[config.mk]
export PLATFORM = asap7
export DESIGN_NAME = dmem_arbiter
export DESIGN_NICKNAME = d
export VERILOG_FILES = /design/src/rtl/dmem_arbiter.sv
export SDC_FILE = /design/constraint.sdc
export NUM_CORES = 1
export LEC_CHECK = 0
export BUFFER_PORTS_ARGS = -buffer_cell BUFx2_ASAP7_75t_R
export CAP_MARGIN = 20
export CORE_AREA = 1 1 19.7 19.9
export CORNER = TC
export DETAILED_ROUTE_END_ITERATION = 16
export DIE_AREA = 0 0 20.7 20.9
export GPL_TIMING_DRIVEN = 0
export PLACE_DENSITY = 0.65
export SYNTH_ARGS = -nofsm -noshare
export SYNTH_HDL_FRONTEND = slang
export SYNTH_SLANG_ARGS = --single-unit
[constraint.sdc]
# times in ps, capacitances in fF
create_clock -name clk -period 520 [get_ports clk]
set_input_delay 0 -clock clk [delete_from_list [all_inputs] [get_ports clk]]
set_output_delay 0 -clock clk [all_outputs]
set_load 5 [all_outputs]
[src/rtl/dmem_arbiter.sv]
// dmem_arbiter
//
// Shares the single-ported data memory between the pipeline's MEM stage (CPU
// port) and a secondary requester such as a loader or debug DMA (DMA port).
// The block sits between the MEM-stage logic and the datamem instance. It
// steers address, data, enable and size lines to the memory, and it stalls
// the pipeline while the DMA port owns the memory.
//
// The DMA side uses a hold-until-ack handshake. A granted access completes on
// the granting edge. dma_ack is then high for exactly one cycle. No new grant
// is issued during that ack cycle, so DMA grants are at least two cycles apart.
//
// Optional feature (compile-time macro DMEM_ARB_STARVE_GUARD_EN):
//   When the macro is defined, a saturating counter tracks how many
//   consecutive cycles a pending DMA request has been denied. Once the count
//   reaches STARVE_LIMIT, the DMA preempts a busy CPU for one cycle.
//   When the macro is not defined, the DMA is granted only in CPU-idle cycles.
//
// Parameters:
//   STARVE_LIMIT   denied DMA cycles before preemption (guard build only), 1..15
//
// Ports:
//   clk, reset          clock; asynchronous active-high reset
//   cpu_read/cpu_write  MEM-stage load / store strobes
//   cpu_addr/cpu_wdata  MEM-stage address and forwarded store data
//   cpu_xfer_size       CPU transfer size
//   cpu_rdata           load data, combinational copy of mem_rdata
//   cpu_stall           CPU access present but not granted this cycle
//   dma_req/dma_we      DMA request (held until ack) and write select
//   dma_addr/dma_wdata  DMA access fields, stable while dma_req is high
//   dma_xfer_size       DMA transfer size
//   dma_ack             registered one-cycle completion pulse
//   dma_rdata           registered read data, valid while dma_ack is high
//   dma_grant           DMA owns the memory this cycle (combinational)
//   mem_*               memory-side drive; mem_rdata is the combinational read

module dmem_arbiter #(
    parameter int unsigned STARVE_LIMIT = 4
) (
    input  logic        clk,
    input  logic        reset,

    input  logic        cpu_read,
    input  logic        cpu_write,
    input  logic [63:0] cpu_addr,
    input  logic [63:0] cpu_wdata,
    input  logic [3:0]  cpu_xfer_size,
    output logic [63:0] cpu_rdata,
    output logic        cpu_stall,

    input  logic        dma_req,
    input  logic        dma_we,
    input  logic [63:0] dma_addr,
    input  logic [63:0] dma_wdata,
    input  logic [3:0]  dma_xfer_size,
    output logic        dma_ack,
    output logic [63:0] dma_rdata,
    output logic        dma_grant,

    output logic [63:0] mem_addr,
    output logic [63:0] mem_wdata,
    output logic [3:0]  mem_xfer_size,
    output logic        mem_we,
    output logic        mem_re,
    input  logic [63:0] mem_rdata
);

    // Reject an out-of-range limit at elaboration time. A 4-bit counter
    // cannot reach a limit above 15, and a limit of 0 would preempt every cycle.
    if (STARVE_LIMIT < 1 || STARVE_LIMIT > 15) begin : g_bad_starve_limit
        $error("dmem_arbiter: STARVE_LIMIT must be in 1..15");
    end

    typedef enum logic [0:0] {
        StIdle,
        StAck
    } dma_state_e;

    dma_state_e  state_q;
    logic        dma_ack_q;
    logic [63:0] dma_rdata_q;

    logic cpu_busy;
    logic starve_hit;
    logic grant;

    assign cpu_busy = cpu_read | cpu_write;

    // The reset term keeps the grant, and everything derived from it, low
    // while reset is high.
    assign grant = !reset && (state_q == StIdle) && dma_req && (!cpu_busy || starve_hit);

`ifdef DMEM_ARB_STARVE_GUARD_EN
    localparam logic [3:0] LimitCnt = 4'(STARVE_LIMIT);

    logic [3:0] starve_cnt_q;

    assign starve_hit = (starve_cnt_q == LimitCnt);

    // The count is held, not cleared, during the ack cycle. A request held
    // through ACK therefore keeps its accumulated wait.
    always_ff @(posedge clk or posedge reset) begin
        if (reset) begin
            starve_cnt_q <= 4'd0;
        end else if (!dma_req || grant) begin
            starve_cnt_q <= 4'd0;
        end else if ((state_q == StIdle) && (starve_cnt_q != LimitCnt)) begin
            starve_cnt_q <= starve_cnt_q + 4'd1;
        end
    end
`else
    assign starve_hit = 1'b0;
`endif

    // DMA handshake FSM. The access completes on the granting edge. The ack
    // and the captured read data are registered here, alongside the state.
    always_ff @(posedge clk or posedge reset) begin
        if (reset) begin
            state_q     <= StIdle;
            dma_ack_q   <= 1'b0;
            dma_rdata_q <= 64'd0;
        end else begin
            dma_ack_q <= 1'b0;
            unique case (state_q)
                StIdle: begin
                    if (grant) begin
                        state_q   <= StAck;
                        dma_ack_q <= 1'b1;
                        if (!dma_we) begin
                            dma_rdata_q <= mem_rdata;
                        end
                    end
                end
                StAck: begin
                    state_q <= StIdle;
                end
                default: begin
                    state_q <= StIdle;
                end
            endcase
        end
    end

    // Memory-side steering. A stalled CPU access is not forwarded; the
    // pipeline replays it in a later cycle. Simultaneous cpu_read and
    // cpu_write are illegal, and both enables pass through unchanged.
    always_comb begin
        mem_addr      = 64'd0;
        mem_wdata     = 64'd0;
        mem_xfer_size = 4'd0;
        mem_we        = 1'b0;
        mem_re        = 1'b0;
        if (!reset) begin
            if (grant) begin
                mem_addr      = dma_addr;
                mem_wdata     = dma_wdata;
                mem_xfer_size = dma_xfer_size;
                mem_we        = dma_we;
                mem_re        = !dma_we;
            end else begin
                mem_addr      = cpu_addr;
                mem_wdata     = cpu_wdata;
                mem_xfer_size = cpu_xfer_size;
                mem_we        = cpu_write;
                mem_re        = cpu_read;
            end
        end
    end

    assign dma_grant = grant;
    assign cpu_stall = cpu_busy && grant;
    assign cpu_rdata = mem_rdata;
    assign dma_ack   = dma_ack_q;
    assign dma_rdata = dma_rdata_q;

endmodule

[asap7_excerpts/config.mk]
# Some lines of asap7/config.mk
# A value set with ?= is a default, which the design's own settings replace.
export DONT_USE_CELLS          = *x1p*_ASAP7* *xp*_ASAP7*
export DONT_USE_CELLS          += SDF* ICG*
export PLACE_DENSITY ?= 0.60
export MIN_ROUTING_LAYER       ?= M2
export MIN_CLK_ROUTING_LAYER   ?= M4
export MAX_ROUTING_LAYER       ?= M7
[asap7_excerpts/tech.lef]
# Some lines of asap7/lef/asap7_tech_1x_201209.lef
LAYER M2
  TYPE ROUTING ;
  DIRECTION HORIZONTAL ;
  WIDTH 0.018 ;
  PITCH 0.045 0.036 ;
END M2
LAYER M3
  TYPE ROUTING ;
  DIRECTION VERTICAL ;
  PITCH 0.036 ;
  WIDTH 0.018 ;
END M3
LAYER M4
  TYPE ROUTING ;
  DIRECTION HORIZONTAL ;
  PITCH 0.048 ;
  WIDTH 0.024 ;
END M4
LAYER M5
  TYPE ROUTING ;
  DIRECTION VERTICAL ;
  PITCH 0.048 ;
  WIDTH 0.024 ;
END M5
LAYER M6
  TYPE ROUTING ;
  DIRECTION HORIZONTAL ;
  PITCH 0.064 ;
  WIDTH 0.032 ;
END M6
LAYER M7
  TYPE ROUTING ;
  DIRECTION VERTICAL ;
  PITCH 0.064 ;
  WIDTH 0.032 ;
  TYPE ROUTING ;
  DIRECTION VERTICAL ;
END M7
# Some lines of asap7/lef/asap7sc7p5t_28_R_1x_220121a.lef
SITE asap7sc7p5t
  CLASS CORE ;
  SIZE 0.054 BY 0.270 ;
END asap7sc7p5t
[asap7_excerpts/setRC.tcl]
# Some lines of asap7/setRC.tcl
# kohm/um and fF/um, for estimates until the routed wires are extracted.
set_layer_rc -layer M2 -resistance 4.62311E-02 -capacitance 1.84542E-01
set_layer_rc -layer M3 -resistance 3.63251E-02 -capacitance 1.53955E-01
set_layer_rc -layer M4 -resistance 2.03083E-02 -capacitance 1.89434E-01
set_layer_rc -layer M5 -resistance 1.93005E-02 -capacitance 1.71593E-01
set_layer_rc -layer M6 -resistance 1.18619E-02 -capacitance 1.76146E-01
set_layer_rc -layer M7 -resistance 1.25311E-02 -capacitance 1.47030E-01
set_wire_rc -signal -resistance 3.23151E-02 -capacitance 1.73323E-01
set_wire_rc -clock -resistance 5.13971E-02 -capacitance 1.44549E-01
[asap7_excerpts/cells.lib]
/* Excerpt of the cell library that the flow read, with its values unchanged. It holds, for a
   selection of cell families, the type with the most instances after synthesis of run 1. It also
   covers part of the worst setup path after layout of run 1. Some of that path's arcs have their
   delay table, in full. Further tables are examples, with their first few index points only. Units
   and nominal conditions, the same in each file, are given once. Everything else is left out. */
/* asap7/lib/NLDM/asap7sc7p5t_AO_RVT_TT_nldm_211120.lib.gz */
library (asap7sc7p5t_AO_RVT_TT_nldm_211120) {
  delay_model : table_lookup;
  capacitive_load_unit (1,ff);
  leakage_power_unit : "1pW";
  time_unit : "1ps";
  voltage_unit : "1V";
  nom_temperature : 25;
  nom_voltage : 0.7;
  operating_conditions (PVT_0P7V_25C) {
    process : 1;
    temperature : 25;
    voltage : 0.7;
  }
  lu_table_template (delay_template_7x7_x1) {
    variable_1 : input_net_transition;
    variable_2 : total_output_net_capacitance;
  }
  cell (AO21x1_ASAP7_75t_R) {
    area : 0.08748;
    pin (Y) {
      direction : output;
      function : "(A1 * A2) + (B)";
      max_capacitance : 46.08;
      timing () {
        related_pin : "A2";
        timing_sense : positive_unate;
        timing_type : combinational;
        cell_rise (delay_template_7x7_x1) {
          index_1 ("5, 10, 20, 40, 80, 160, 320");
          index_2 ("0.72, 1.44, 2.88, 5.76, 11.52, 23.04, 46.08");
          values ( \
            "16.8038, 20.1051, 26.1078, 37.6107, 60.3662, 105.754, 196.461", \
            "18.3292, 21.6238, 27.6304, 39.1432, 61.905, 107.305, 198.041", \
            "21.2231, 24.5057, 30.5382, 42.0399, 64.8235, 110.225, 200.943", \
            "25.2341, 28.6033, 34.7902, 46.37, 69.168, 114.581, 205.303", \
            "30.7877, 34.2057, 40.339, 51.9906, 75.0325, 120.461, 211.18", \
            "38.0617, 41.5957, 47.7751, 59.34, 82.2048, 127.989, 218.891", \
            "47.2921, 51.3045, 57.6855, 69.2553, 92.0466, 137.555, 229.176" \
          );
        }
      }
    }
    pin (A1) {
      direction : input;
      capacitance : 0.556025;
      rise_capacitance : 0.556025;
      fall_capacitance : 0.547479;
    }
    pin (A2) {
      direction : input;
      capacitance : 0.57002;
      rise_capacitance : 0.57002;
      fall_capacitance : 0.56961;
    }
    pin (B) {
      direction : input;
      capacitance : 0.570737;
      rise_capacitance : 0.56451;
      fall_capacitance : 0.570737;
    }
  }
  cell (AO21x2_ASAP7_75t_R) {
    area : 0.10206;
    leakage_power () {
      value : 173.034;
    }
    pin (Y) {
      direction : output;
      function : "(A1 * A2) + (B)";
      max_capacitance : 92.16;
    }
    pin (A1) {
      direction : input;
      capacitance : 0.556339;
      rise_capacitance : 0.556339;
      fall_capacitance : 0.548766;
    }
    pin (A2) {
      direction : input;
      capacitance : 0.5718;
      rise_capacitance : 0.5718;
      fall_capacitance : 0.571398;
    }
    pin (B) {
      direction : input;
      capacitance : 0.572446;
      rise_capacitance : 0.565206;
      fall_capacitance : 0.572446;
    }
  }
}
/* asap7/lib/NLDM/asap7sc7p5t_INVBUF_RVT_TT_nldm_220122.lib.gz */
library (asap7sc7p5t_INVBUF_RVT_TT_nldm_211120) {
  lu_table_template (delay_template_7x7_x1) {
    variable_1 : input_net_transition;
    variable_2 : total_output_net_capacitance;
  }
  cell (BUFx2_ASAP7_75t_R) {
    area : 0.0729;
    leakage_power () {
      value : 136.426;
    }
    pin (Y) {
      direction : output;
      function : "A";
      max_capacitance : 92.16;
    }
    pin (A) {
      direction : input;
      capacitance : 0.534279;
      rise_capacitance : 0.534279;
      fall_capacitance : 0.53423;
    }
  }
  cell (BUFx3_ASAP7_75t_R) {
    area : 0.08748;
    pin (Y) {
      direction : output;
      function : "A";
      max_capacitance : 92.16;
      timing () {
        related_pin : "A";
        timing_sense : positive_unate;
        timing_type : combinational;
        cell_rise (delay_template_7x7_x1) {
          index_1 ("5, 10, 20, 40, 80, 160, 320");
          index_2 ("1.44, 2.88, 5.76, 11.52, 23.04, 46.08, 92.16");
          values ( \
            "15.3359, 17.743, 21.9643, 29.8402, 45.2127, 75.7325, 136.685", \
            "17.108, 19.5031, 23.7218, 31.6066, 46.9681, 77.5072, 138.462", \
            "20.3993, 22.7706, 26.961, 34.7612, 50.1283, 80.6707, 141.619", \
            "25.6271, 28.069, 32.3295, 40.228, 55.5787, 85.9752, 146.954", \
            "32.6833, 35.2581, 39.5581, 47.4627, 62.842, 93.3083, 154.336", \
            "41.9449, 44.8229, 49.3642, 57.2867, 72.6131, 103.187, 164.469", \
            "53.6869, 56.99, 62.0785, 70.2437, 85.4655, 115.86, 176.886" \
          );
        }
      }
    }
    pin (A) {
      direction : input;
      capacitance : 0.62959;
      rise_capacitance : 0.62959;
      fall_capacitance : 0.629566;
    }
  }
  cell (INVx1_ASAP7_75t_R) {
    area : 0.04374;
    leakage_power () {
      value : 51.1588;
    }
    pin (Y) {
      direction : output;
      function : "!A";
      max_capacitance : 46.08;
      timing () {
        related_pin : "A";
        timing_sense : negative_unate;
        timing_type : combinational;
        cell_rise (delay_template_7x7_x1) {
          index_1 ("5, 10, 20, 40, 80, 160, 320");
          index_2 ("0.72, 1.44, 2.88, 5.76, 11.52, 23.04, 46.08");
          values ( \
            "6.90715, 9.84125, 15.5755, 26.9756, 49.6911, 95.0852, 185.841", \
            "8.69936, 11.6159, 17.3129, 28.738, 51.4415, 96.774, 187.526", \
            "11.5932, 15.2686, 21.1646, 32.4575, 55.0418, 100.506, 191.151", \
            "15.6899, 20.6986, 28.2361, 39.9619, 62.513, 107.798, 198.791", \
            "21.0838, 28.1233, 38.7407, 54.3196, 77.9532, 123.03, 213.516", \
            "28.5652, 38.3047, 53.061, 74.7708, 106.1, 154.007, 243.749", \
            "38.8422, 52.0426, 72.259, 102.852, 146.785, 210.057, 305.864" \
          );
        }
      }
    }
    pin (A) {
      direction : input;
      capacitance : 0.619928;
      rise_capacitance : 0.619928;
      fall_capacitance : 0.619647;
    }
  }
}
/* asap7/lib/NLDM/asap7sc7p5t_SIMPLE_RVT_TT_nldm_211120.lib.gz */
library (asap7sc7p5t_SIMPLE_RVT_TT_nldm_211120) {
  power_lut_template (power_template_7x7_x1) {
    variable_1 : input_transition_time;
    variable_2 : total_output_net_capacitance;
  }
  cell (AND4x1_ASAP7_75t_R) {
    area : 0.10206;
    leakage_power () {
      value : 92.1278;
    }
    pin (Y) {
      direction : output;
      function : "(A * B * C * D)";
      max_capacitance : 46.08;
      internal_power () {
        related_pin : "D";
        rise_power (power_template_7x7_x1) {
          index_1 ("5, 10, 20");
          index_2 ("0.72, 1.44, 2.88");
          values ( \
            "0.0956356, 0.0990217, 0.103446", \
            "0.0926141, 0.0959057, 0.100256", \
            "0.0885776, 0.0917221, 0.0959376" \
          );
        }
      }
    }
    pin (A) {
      direction : input;
      capacitance : 0.59462;
      rise_capacitance : 0.593463;
      fall_capacitance : 0.59462;
    }
    pin (B) {
      direction : input;
      capacitance : 0.552521;
      rise_capacitance : 0.552521;
      fall_capacitance : 0.541169;
    }
    pin (C) {
      direction : input;
      capacitance : 0.549304;
      rise_capacitance : 0.549304;
      fall_capacitance : 0.53609;
    }
    pin (D) {
      direction : input;
      capacitance : 0.567779;
      rise_capacitance : 0.567779;
      fall_capacitance : 0.554802;
    }
  }
}
; ---- Yosys cells after proc, flatten, opt, wreduce, memory -nomap -nowiden
; Index checks and enable logic that the tools add are counted.
[word_totals]
input_bits = 334
regBits = 66
out_inout_bits = 265
word_cells = 27
[classes]
n_reduce_logical = 8
bitwise_logic = 3
n_mux = 13
[op_table]
columns = op, count
row1 = $mux W64, 4
row2 = $mux W4, 2
row3 = $mux W1, 6
row4 = $logic_and A1 B1 Y1, 4
row5 = $logic_not A1 Y1, 3
row6 = $reduce_and A3 Y1, 1
row7 = $not A1 Y1, 2
row8 = $pmux W1 S2, 1
row9 = $or A1 B1 Y1, 1

; ---- Logic depth before layout (Yosys ltp)
; Gate-level depths: netlist of run 1.
[depth]
word_depth = 6
depth_mapped = 5

; ---- Worst setup path before layout of run 1
; No wires, ideal clock.
[synth_path]
path_kind = register to register
startpoint = register, netlist name dma_ack
endpoint = register dma_ack_q, in the netlist dma_ack
setup_slack_ps = 294.1
setup_ps = 26.6
required_time_ps = 493.4
t_arrival_ps = 199.3
stages_incl_launch_ff = 5
period_less_slack_ps = 225.9
path_cell_list = DFFASRHQNx1 -> NAND2x1 -> OR4x2 -> BUFx2 -> INVx1
[synth_lines]
columns = item, line
row1 = "end signal, assigned", 120  ; dma_ack_q <= 1'b0;
row2 = "end signal, assigned", 123  ; dma_ack_q <= 1'b0;
row3 = "end signal, assigned", 128  ; dma_ack_q <= 1'b1;
row4 = "end, declared", 80  ; logic dma_ack_q;

; ---- Worst setup path after layout of run 1
[layout_path]
startpoint = input reset
endpoint = output mem_addr[60]
[layout_between]
elab_chain_len = 6
[layout_lines]
columns = item, line
row1 = "start, declared", 41  ; input logic reset,
row2 = $logic_not A1 Y1, -
row3 = $logic_and A1 B1 Y1 (3 in series), 91  ; assign grant = !reset && (state_q == StIdle) && dma_req && (!cpu_busy || starve_hit);
row4 = $mux W64, 154  ; if (grant) begin
row5 = $mux W64 (*), 153  ; if (!reset) begin
row6 = "end, declared", 60  ; output logic [63:0] mem_addr,
; Mark *: on every way between the ends. The rest lies on a longest branch, timed or not.

; ---- The excerpt's cells in the synthesized netlist of run 1
[synth_cell_usage]
columns = cell, count, area_um2
row1 = BUFx2, 140, 10.206
row2 = AND4x1, 133, 13.574
row3 = AO21x2, 70, 7.144
row4 = INVx1, 68, 2.974
row5 = AO21x1, 62, 5.424
row6 = BUFx3, 15, 1.312
row7 = other types (14), 344, 51.438
row8 = total, 832, 92.073

; ---- Worst setup path after layout of run 1, arc by arc
; Extracted parasitics: loads include the wires, and delays are computed at the effective capacitance, not at the whole load.
[layout_path_start]
path_kind = input to output
port_arrival_ps = 0.0
[layout_path_arcs]
columns = cell, arc, edges, input_wire_delay_ps, input_slew_ps, fanout, load_fF, cell_delay_ps
row1 = BUFx2, A to Y, fall to fall, 0.2, 0.5, 4, 4.01, 21.9
row2 = INVx1, A to Y, fall to rise, 0.2, 18.7, 9, 7.27, 36.8
row3 = BUFx3, A to Y, rise to rise, 2.6, 70.6, 10, 7.08, 38.9
row4 = BUFx3, A to Y, rise to rise, 2.3, 28.3, 74, 66.03, 86.1
row5 = AND2x2, A to Y, rise to rise, 46.9, 260.3, 1, 1.54, 45.5
row6 = AO21x1, A2 to Y, rise to rise, 0.4, 17.6, 1, 2.10, 26.4
row7 = BUFx2, A to Y, rise to rise, 0.6, 23.7, 1, 6.17, 32.2
[layout_capture]
t_arrival_ps = 343.2
required_time_ps = 520.0
setup_slack_ps = 176.8

==> summary.md, run 1 <==
| Metric | Value |
|---|---|
| Reg-to-reg endpoint | `dma_rdata[25]` |
| CP Data Required Time | `approximately 520 ps` |
| Worst slew margin relative to its limit | `between 10% and 20%` |
| Synth-to-Final Area Change | `66.7%` |
| Critical path data arrival time | `343 ps` |
| Remaining antenna violation count | `0` |
| Net count, final | `1963` |
| Antenna Cells | `0` |
| Mean routed wirelength per cell | `2.44 microns` |
| Synth unique cells | `20` |
| Clock sink count | `65` |
| TritonCTS Buffers | `9` |
| Maximum fanout count along the critical path | `74` |
| Area post-placement | `142 sq um` |
| Std-Cell Rows | `69` |
| X dimension of the die | `20.7 microns` |
| CTS root buf | `BUFx4` |
| Number of hold violations in the final report | `0` |
| Final core occ | `around 44%` |
| Starting Density | `26.5%` |
| Slew Limit Fails | `0` |
| DRC errors left | `0` |
| Register-to-Register Path Depth | `5` |
| Total via count after detailed routing | `about 12000` |
| Sequential standard cell area | `between 20 and 25 sq um` |
| Sort of element at the start of the critical path | `input port` |
| Fraction of layout cells with a size suffix above 1 | `71.8%` |
| Estimated wirelength of the detail-placed design | `3.59 mm` |
| Overall global routing resource usage | `11.6%` |
| Cell with the largest stage delay on the worst path | `BUFx3` |
| Count of routing violations after the opening detailed-route iteration | `219` |
| Reg-to-reg setup timing slack | `267 ps` |
| VDD IR max | `1710 uV` |
| Final period util | `between 60% and 70%` |
| Post-Route Skew | `4.77 ps` |
| Sequential element share of the synthesized area | `26.8%` |
| Height of the die | `20.9 microns` |
| Floorplan die area | `around 430 sq um` |
| Largest net degree at the start of global routing | `75` |
| Critical Path Max Stage Delay | `86 ps` |
| Post-CTS Setup Repair Bufs | `0` |
| Min cycle time layout | `343 ps` |
| Number of iterations in the first detailed-routing pass | `4` |
| Clock tree from TritonCTS | `done` |
| Max Freq | `2910 MHz` |
| Post-layout instance area | `153 sq um` |
| Total negative slack for setup checks | `0 ps` |
| Synthesized area divided by synthesized cell count | `0.111 sq um` |
| Synthesized instance count | `approximately 830` |
| Netlist area before placement | `around 90 sq um` |
| Via count of the first global-routing pass | `11200` |
| GRT overflow | `0` |
| Worst Setup EP | `mem_addr[60]` |
| Wire length of the first global-routing pass | `about 6.3 mm` |
| Filler cells | `1852` |
| Count of port buffers added during placement | `597` |
| Routed wire length | `4.33 mm` |
| Endpoints failing setup | `0` |
| Critical path startpoint | `reset` |
| Class of the worst hold path | `input port to flip-flop` |
| Routed vias/inst | `roughly 6.5` |
| Setup repair after global routing missed its margin | `false` |
| Clock insertion delay at the later pin of the skew report | `64 ps` |
| Maximum level of the CTS H-tree | `3` |
| Critical Setup Path Class | `input port to output port` |
| Max-cap violations | `0` |
| Worst hold slack | `3.43 ps` |
| Critical path, cell by cell | `BUFx2 > INVx1 > BUFx3 > BUFx3 > AND2x2 > AO21x1 > BUFx2` |
| Power per standard cell area | `4780 nW/um^2` |
| Worst slew pin tran | `261 ps` |
| Clock transition at the registers of the reported paths | `about 23 ps` |
| Worst path setup slack after routing | `177 ps` |
| Total of warnings raised by yosys | `1` |
| LEAKAGE | `131 nW` |
| Std-Cell Core Area | `approximately 350 sq um` |
| Area of the multi-input gates | `51.6 sq um` |
| Worst-case setup slack after placement | `182 ps` |
| Placer's final routability congestion estimate | `0.665` |
| Number of placed I/O pins | `~600` |
| Flop and latch count out of synthesis | `65` |
| Result of the run | `complete, no violations` |
| Number of buffers on the longest clock path | `2` |
| Startpoint of the worst register-to-register path | `dma_ack` |
| Crit end category | `output port` |
[layout make-up]
type                            count  area share [%]
Timing Repair Buffer              722            34.3
Multi-Input combinational cell    533            33.6
Sequential cell                    65            16.1
Buffer                            163            8.27
Tap cell                          138            2.62
Inverter                           69            1.98
Tie cell                           66            1.88
Clock buffer                       10           0.732
Clock inverter                      6           0.532
[what timing repair did]
| action | in CTS | in global routing |
|---|---|---|
| hold buffers | 124 | 1 |
| hold endpoints to repair | 64 | 1 |
| gates resized for setup | 0 | 0 |
[flip-flops by register name (all words and copies together), names as in the netlist]
name / cells
dma_ack: 1
dma_rdata: 64
[worst min-delay path by stage]
stage / start / end / slack, ps / depth (start not counted)
after global routing: mem_rdata[28] / dma_rdata[28] / 0.7 / 4
after detailed placement: mem_rdata[60] / dma_rdata[60] / 49 / 3
final: mem_rdata[35] / dma_rdata[35] / 3 / 4
after CTS: mem_rdata[35] / dma_rdata[35] / 0.2 / 4
after floorplan: mem_rdata[0] / cpu_rdata[0] / 23 / 1
after global placement: mem_rdata[60] / dma_rdata[60] / 49 / 3
[cells in the final DEF, fill, tap and decap left out]
master	n
INVx4	1
AND2x2	132
TIEHIx1	65
AO21x2	70
CKINVDCx6p67	1
BUFx10	1
AO21x1	62
DFFASRHQNx1	65
INVx1	68
BUFx4	9
OR4x1	64
OR3x1	1
NOR2x2	1
INVx2	1
INVx6	2
AND4x1	133
BUFx2	862
BUFx6f	8
TIELOx1	1
AND2x4	1
OA21x2	66
BUFx3	15
NAND2x1	1
INVx3	2
OR4x2	1
AND3x1	1
[cell usage after synthesis]
cell type	instances	area, sq um
TIEHIx1	1	0.0437
OA21x2	66	6.74
TIELOx1	1	0.0437
OR4x2	1	0.117
DFFASRHQNx1	65	24.6
AND3x1	1	0.0875
AND2x4	1	0.146
OR3x1	1	0.0875
NAND2x1	1	0.0875
AND4x1	133	13.6
AO21x2	70	7.14
INVx2	1	0.0583
AND2x2	132	11.5
BUFx2	140	10.2
BUFx6f	8	1.17
INVx1	68	2.97
NOR2x2	1	0.146
BUFx3	15	1.31
AO21x1	62	5.42
OR4x1	64	6.53
[critical path, delay by kind of cell]
family,cells,cell delay [ps]
and+or+nand+nor,1,45
AOI/OAI and AO/OA,1,26
buffers and inverters,5,216
[cells by family (layout without fill, tap and decap cells)]
logic type | Yosys count | in the layout | synth area share [%]
AO/OA/AOI/OAI | 198 | 198 | 21.0
buffers and inverters | 232 | 970 | 17.1
flip-flops | 65 | 65 | 26.8
other | 2 | 66 | 0.0950
AND/OR/NAND/NOR | 335 | 335 | 35.1
[through the flow]
step	total power [mW]	cells
after floorplan	0.467	896
after global placement	0.612	1631
after detailed placement	0.613	1631
after CTS	0.736	1771
after global routing	0.758	1772
final	0.734	1772
[per-layer routing]
| metal | up-vias | GRT usage (%) | wire length, microns |
|---|---|---|---|
| M1 | 4389 | - | - |
| M2 | 5721 | 22.3 | 1360 |
| M3 | 1089 | 21.1 | 1800 |
| M4 | 386 | 8.31 | 739 |
| M5 | 2 | 5.81 | 427 |
| M6 | 0 | 0 | 0 |
| M7 | - | 0 | 0 |
[report_power, final]
| part | total, mW | internal, mW | switching, mW |
|---|---|---|---|
| combinational | 0.432 | 0.187 | 0.245 |
| clock | 0.108 | 0.0461 | 0.0619 |
| sequential | 0.194 | 0.184 | 0.0102 |
| total | 0.734 | 0.417 | 0.317 |
(Power assumes the default switching activity.)
==> run 2: changes to the inputs <==
==> config.mk (replaced) <==
export PLATFORM = asap7
export DESIGN_NAME = dmem_arbiter
export DESIGN_NICKNAME = d
export VERILOG_FILES = /design/src/rtl/dmem_arbiter.sv
export SDC_FILE = /design/constraint.sdc
export NUM_CORES = 1
export LEC_CHECK = 0
export ABC_AREA = 1
export BUFFER_PORTS_ARGS = -buffer_cell BUFx2_ASAP7_75t_R
export CAP_MARGIN = 20
export CORE_MARGIN = 1
export CORE_UTILIZATION = 30
export CORNER = TC
export DETAILED_ROUTE_END_ITERATION = 16
export GPL_TIMING_DRIVEN = 0
export PLACE_DENSITY = 0.69
export SYNTH_ARGS = -nofsm -noshare
export SYNTH_HDL_FRONTEND = slang
export SYNTH_SLANG_ARGS = --single-unit
==> constraint.sdc (replaced) <==
# times in ps, capacitances in fF
create_clock -name clk -period 320 [get_ports clk]
set_input_delay 0 -clock clk [delete_from_list [all_inputs] [get_ports clk]]
set_output_delay 0 -clock clk [all_outputs]
set_load 5 [all_outputs]
==> run 2 against run 1 <==
Net effect:
- clock skew is 0.75 ps lower
- combinational power is 58% higher
- critical path depth stayed put
- clock power is 69% higher
- critical endpoint is now mem_wdata[49]
==> summary.md, run 2 <==
| Metric | Value |
|---|---|
| Top layer in use | `M5` |
| Via count of the first global-routing pass | `11400` |
| Clock sink count | `65` |
| Sequential element share of the synthesized area | `24.2%` |
| Most common cell after layout, fill and taps aside | `BUFx2` |
| Max Freq | `3140 MHz` |
| Overall global routing resource usage | `11.9%` |
| Adder and majority gate portion of the synthesized area | `0%` |
| Total chip power | `1.13 mW` |
| Asr flop ratio synth | `100%` |
| Post-layout instance area | `~170 sq um` |
| Worst path setup slack after routing | `1.14 ps` |
| Remaining antenna violation count | `0` |
| Mean routed wirelength per cell | `approximately 2.2 microns` |
| Min cycle time layout | `319 ps` |
| Post-Route Skew | `4.02 ps` |
| Synthesized instance count | `871` |
| Largest net degree at the start of global routing | `39` |
| Final instance count without filler cells | `1894` |
| Starting Density | `30.6%` |
| Part of the power in registers | `between 20% and 30%` |
| Critical Setup Path Class | `flip-flop to output port` |
| Critical path, cell by cell | `NAND2x1 > NOR2x2 > BUFx6f > BUFx6f > NAND2x1 > OAI21x1 > BUFx2` |
| Max-cap violations | `0` |
| Height of the die | `20.4 microns` |
| Synth-to-Final Area Change | `69.4%` |
| Slew Limit Fails | `0` |
| Floorplan die area | `roughly 420 sq um` |
| Number of placed I/O pins | `599` |
| Setup repair after global routing missed its margin | `true` |
| Commonest cells after routing, fill and taps aside | `BUFx2 (891), NAND2x1 (327), OAI21x1 (196), INVx1 (67)` |
| Primary FF master, synth | `DFFASRHQNx1` |
| Cell with the largest stage delay on the worst path | `DFFASRHQNx1` |
| Switch Pwr | `0.541 mW` |
| GRT overflow | `0` |
| Net count, final | `roughly 2100` |
| Area post-placement | `152 sq um` |
| Std-Cell Core Area | `332 sq um` |
| Final period util | `around 100%` |
| CP Data Required Time | `320 ps` |
| Wire length of the first global-routing pass | `6.19 mm` |
| Switching fraction of total power | `between 40% and 50%` |
| Number of buffers on the longest clock path | `2` |
| Internal portion of total power | `0.591 mW` |
| Main combinational cell family by area after synthesis | `simple AND/OR/NAND/NOR gates` |
| Worst hold slack | `2.43 ps` |
| Std-Cell Rows | `67` |
| Synthesized area divided by synthesized cell count | `about 0.12 sq um` |
| Area share of and/or/nand/nor cells after synthesis | `slightly below 40%` |
| Estimated wirelength of the detail-placed design | `3.42 mm` |
| Placed Instances | `1666` |
| Total negative slack for setup checks | `0 ps` |
| Clock transition at the registers of the reported paths | `25 ps` |
| Cell type group with the largest total delay on the critical path | `buffers and inverters` |
| Maximum fanout count along the critical path | `10` |
| Area fraction of the dominant cell type after synthesis | `28.6%` |
| Fraction of power consumed by the clock network | `about 16%` |
| Sort of element at the start of the critical path | `flip-flop` |
| Part of the power in combinational logic | `60.2%` |
| Worst-case setup slack after placement | `between 20 and 30 ps` |
| Routed wire length | `4.22 mm` |
| Total of warnings raised by yosys | `1` |
| X dimension of the die | `~20 microns` |
| M3 wire length | `1.91 mm` |
| Power per standard cell area | `6580 nW/um^2` |
| Worst slew margin relative to its limit | `57.2%` |
| Clock insertion delay at the later pin of the skew report | `around 64 ps` |
| Total via count after detailed routing | `11500` |
| Crit path buffers/inverters | `3` |
| Ranking of synthesized cells by area | `NAND2x1 (29%), DFFASRHQNx1 (24%), OAI21x1 (22%), NAND3x1 (10%), BUFx2 (7.0%)` |
| Synth top cells by count | `NAND2x1 (332), OAI21x1 (196), BUFx2 (97)` |
| Final core occ | `51.8%` |
| Biggest area consumer among synthesized cells | `NAND2x1` |
| Flop and latch count out of synthesis | `65` |
| VDD IR max | `2600 uV` |
| DRC errors left | `0` |
| CTS root buf | `BUFx4` |
| Number of flip-flops in the largest register | `64` |
| Filler cells | `~1700` |
| Synth unique cells | `19` |
| Netlist area before placement | `102 sq um` |
| TritonCTS Buffers | `9` |
| LEAKAGE | `149 nW` |
| Most frequent cell after synthesis | `NAND2x1` |
| Result of the run | `complete, no violations` |
| Count of routing violations after the opening detailed-route iteration | `about 120` |
| Maximum level of the CTS H-tree | `3` |
| Number of iterations in the first detailed-routing pass | `4` |
| Critical Path Max Stage Delay | `71 ps` |
| Count of port buffers added during placement | `596` |
| M2 layer wirelength in the final routing | `1.30 mm` |
| Xor and xnor area share after synthesis | `0%` |
| Class of the worst hold path | `input port to flip-flop` |
| Post-synthesis compound-gate area fraction | `between 20% and 30%` |
| Antenna Cells | `0` |
| M4 routed wirelength | `698 microns` |
| Crit end category | `output port` |
| Clock tree from TritonCTS | `done` |
| Worst slew pin tran | `approximately 140 ps` |
| Placer's final routability congestion estimate | `between 0.6 and 0.7` |
| Critical path data arrival time | `319 ps` |
| Routed vias/inst | `6.05` |
| Endpoints failing setup | `0` |
| Number of hold violations in the final report | `0` |
| Fraction of layout cells with a size suffix above 1 | `a little under three fifths` |
## run 2: cell types whose count changed after synthesis, sizes merged, moves of 3 or more
cell   change
NAND2    +332
OAI21    +196
AND4     -133
AND2     -132
AO21     -131
OA21      -66
OR4       -65
NAND3     +64
BUF       -27
NOR2       +3
## run 2: logic make-up (layout without fill, tap and decap cells)
logic type / after synthesis / in the layout
simple gates: 402 / 402
compound gates: 198 / 198
other cells: 2 / 66
flops: 65 / 65
buf+inv: 204 / 1029
## run 2: path summary, 6_finish.rpt
path | startpoint | to | slack [ps] | cells past startpoint
min in group asynchronous | reset | dma_rdata[42] | 48 | 4
min | dma_we | dma_rdata[26] | 2 | 4
min reg2reg | dma_rdata[43] | dma_rdata[43] | 65 | 3
max reg2reg | dma_ack | dma_rdata[29] | 36 | 8
max | dma_ack | mem_wdata[49] | 1 | 7
max in group asynchronous | reset | dma_rdata[15] | 163 | 5
## run 2: final cells by class
type | count | area [sq um] | share of cell area (%)
inverters | 68 | 2.99 | 1.74
repair buffers | 809 | 59.4 | 34.5
clock buffers | 10 | 1.12 | 0.652
multi-input cells | 600 | 63.3 | 36.8
flip-flops and latches | 65 | 24.6 | 14.3
clock inverters | 6 | 0.802 | 0.466
plain buffers | 136 | 13.1 | 7.60
well taps | 134 | 3.91 | 2.27
tie cells | 66 | 2.89 | 1.68
## run 2: worst reg2reg max path, stage delays in order (launching register included)
cell	delay, ps
DFFASRHQNx1	71
BUFx3	28
NAND2x1	14
NOR2x1	19
NAND2x2	33
BUFx2	50
OAI21x1	19
NAND2x1	15
BUFx2	19
## run 2: layer usage
metal / vias to the layer above / track usage (%)
M3: 980 / 23.7
M2: 5765 / 22.4
M6: 0 / 0
M5: 0 / 4.76
M1: 4374 / -
M4: 339 / 7.36
M7: - / 0
## run 2: power groups by stage
stage | Clock (mW) | Combinational (mW) | Sequential (mW)
2_1_floorplan | 0 | 0.404 | 0.273
3_3_place_gp | 0 | 0.629 | 0.274
3_5_place_dp | 0 | 0.633 | 0.275
4_1_cts | 0.185 | 0.674 | 0.269
5_1_grt | 0.193 | 0.707 | 0.271
6_report | 0.182 | 0.681 | 0.269
## run 2: timing repair
item                       CTS  global route
hold buffers               205             0
resized for setup           13            54
setup endpoints to repair  133           133
setup buffers                2             5
pin swaps                    1             1
hold endpoints to repair    64             0
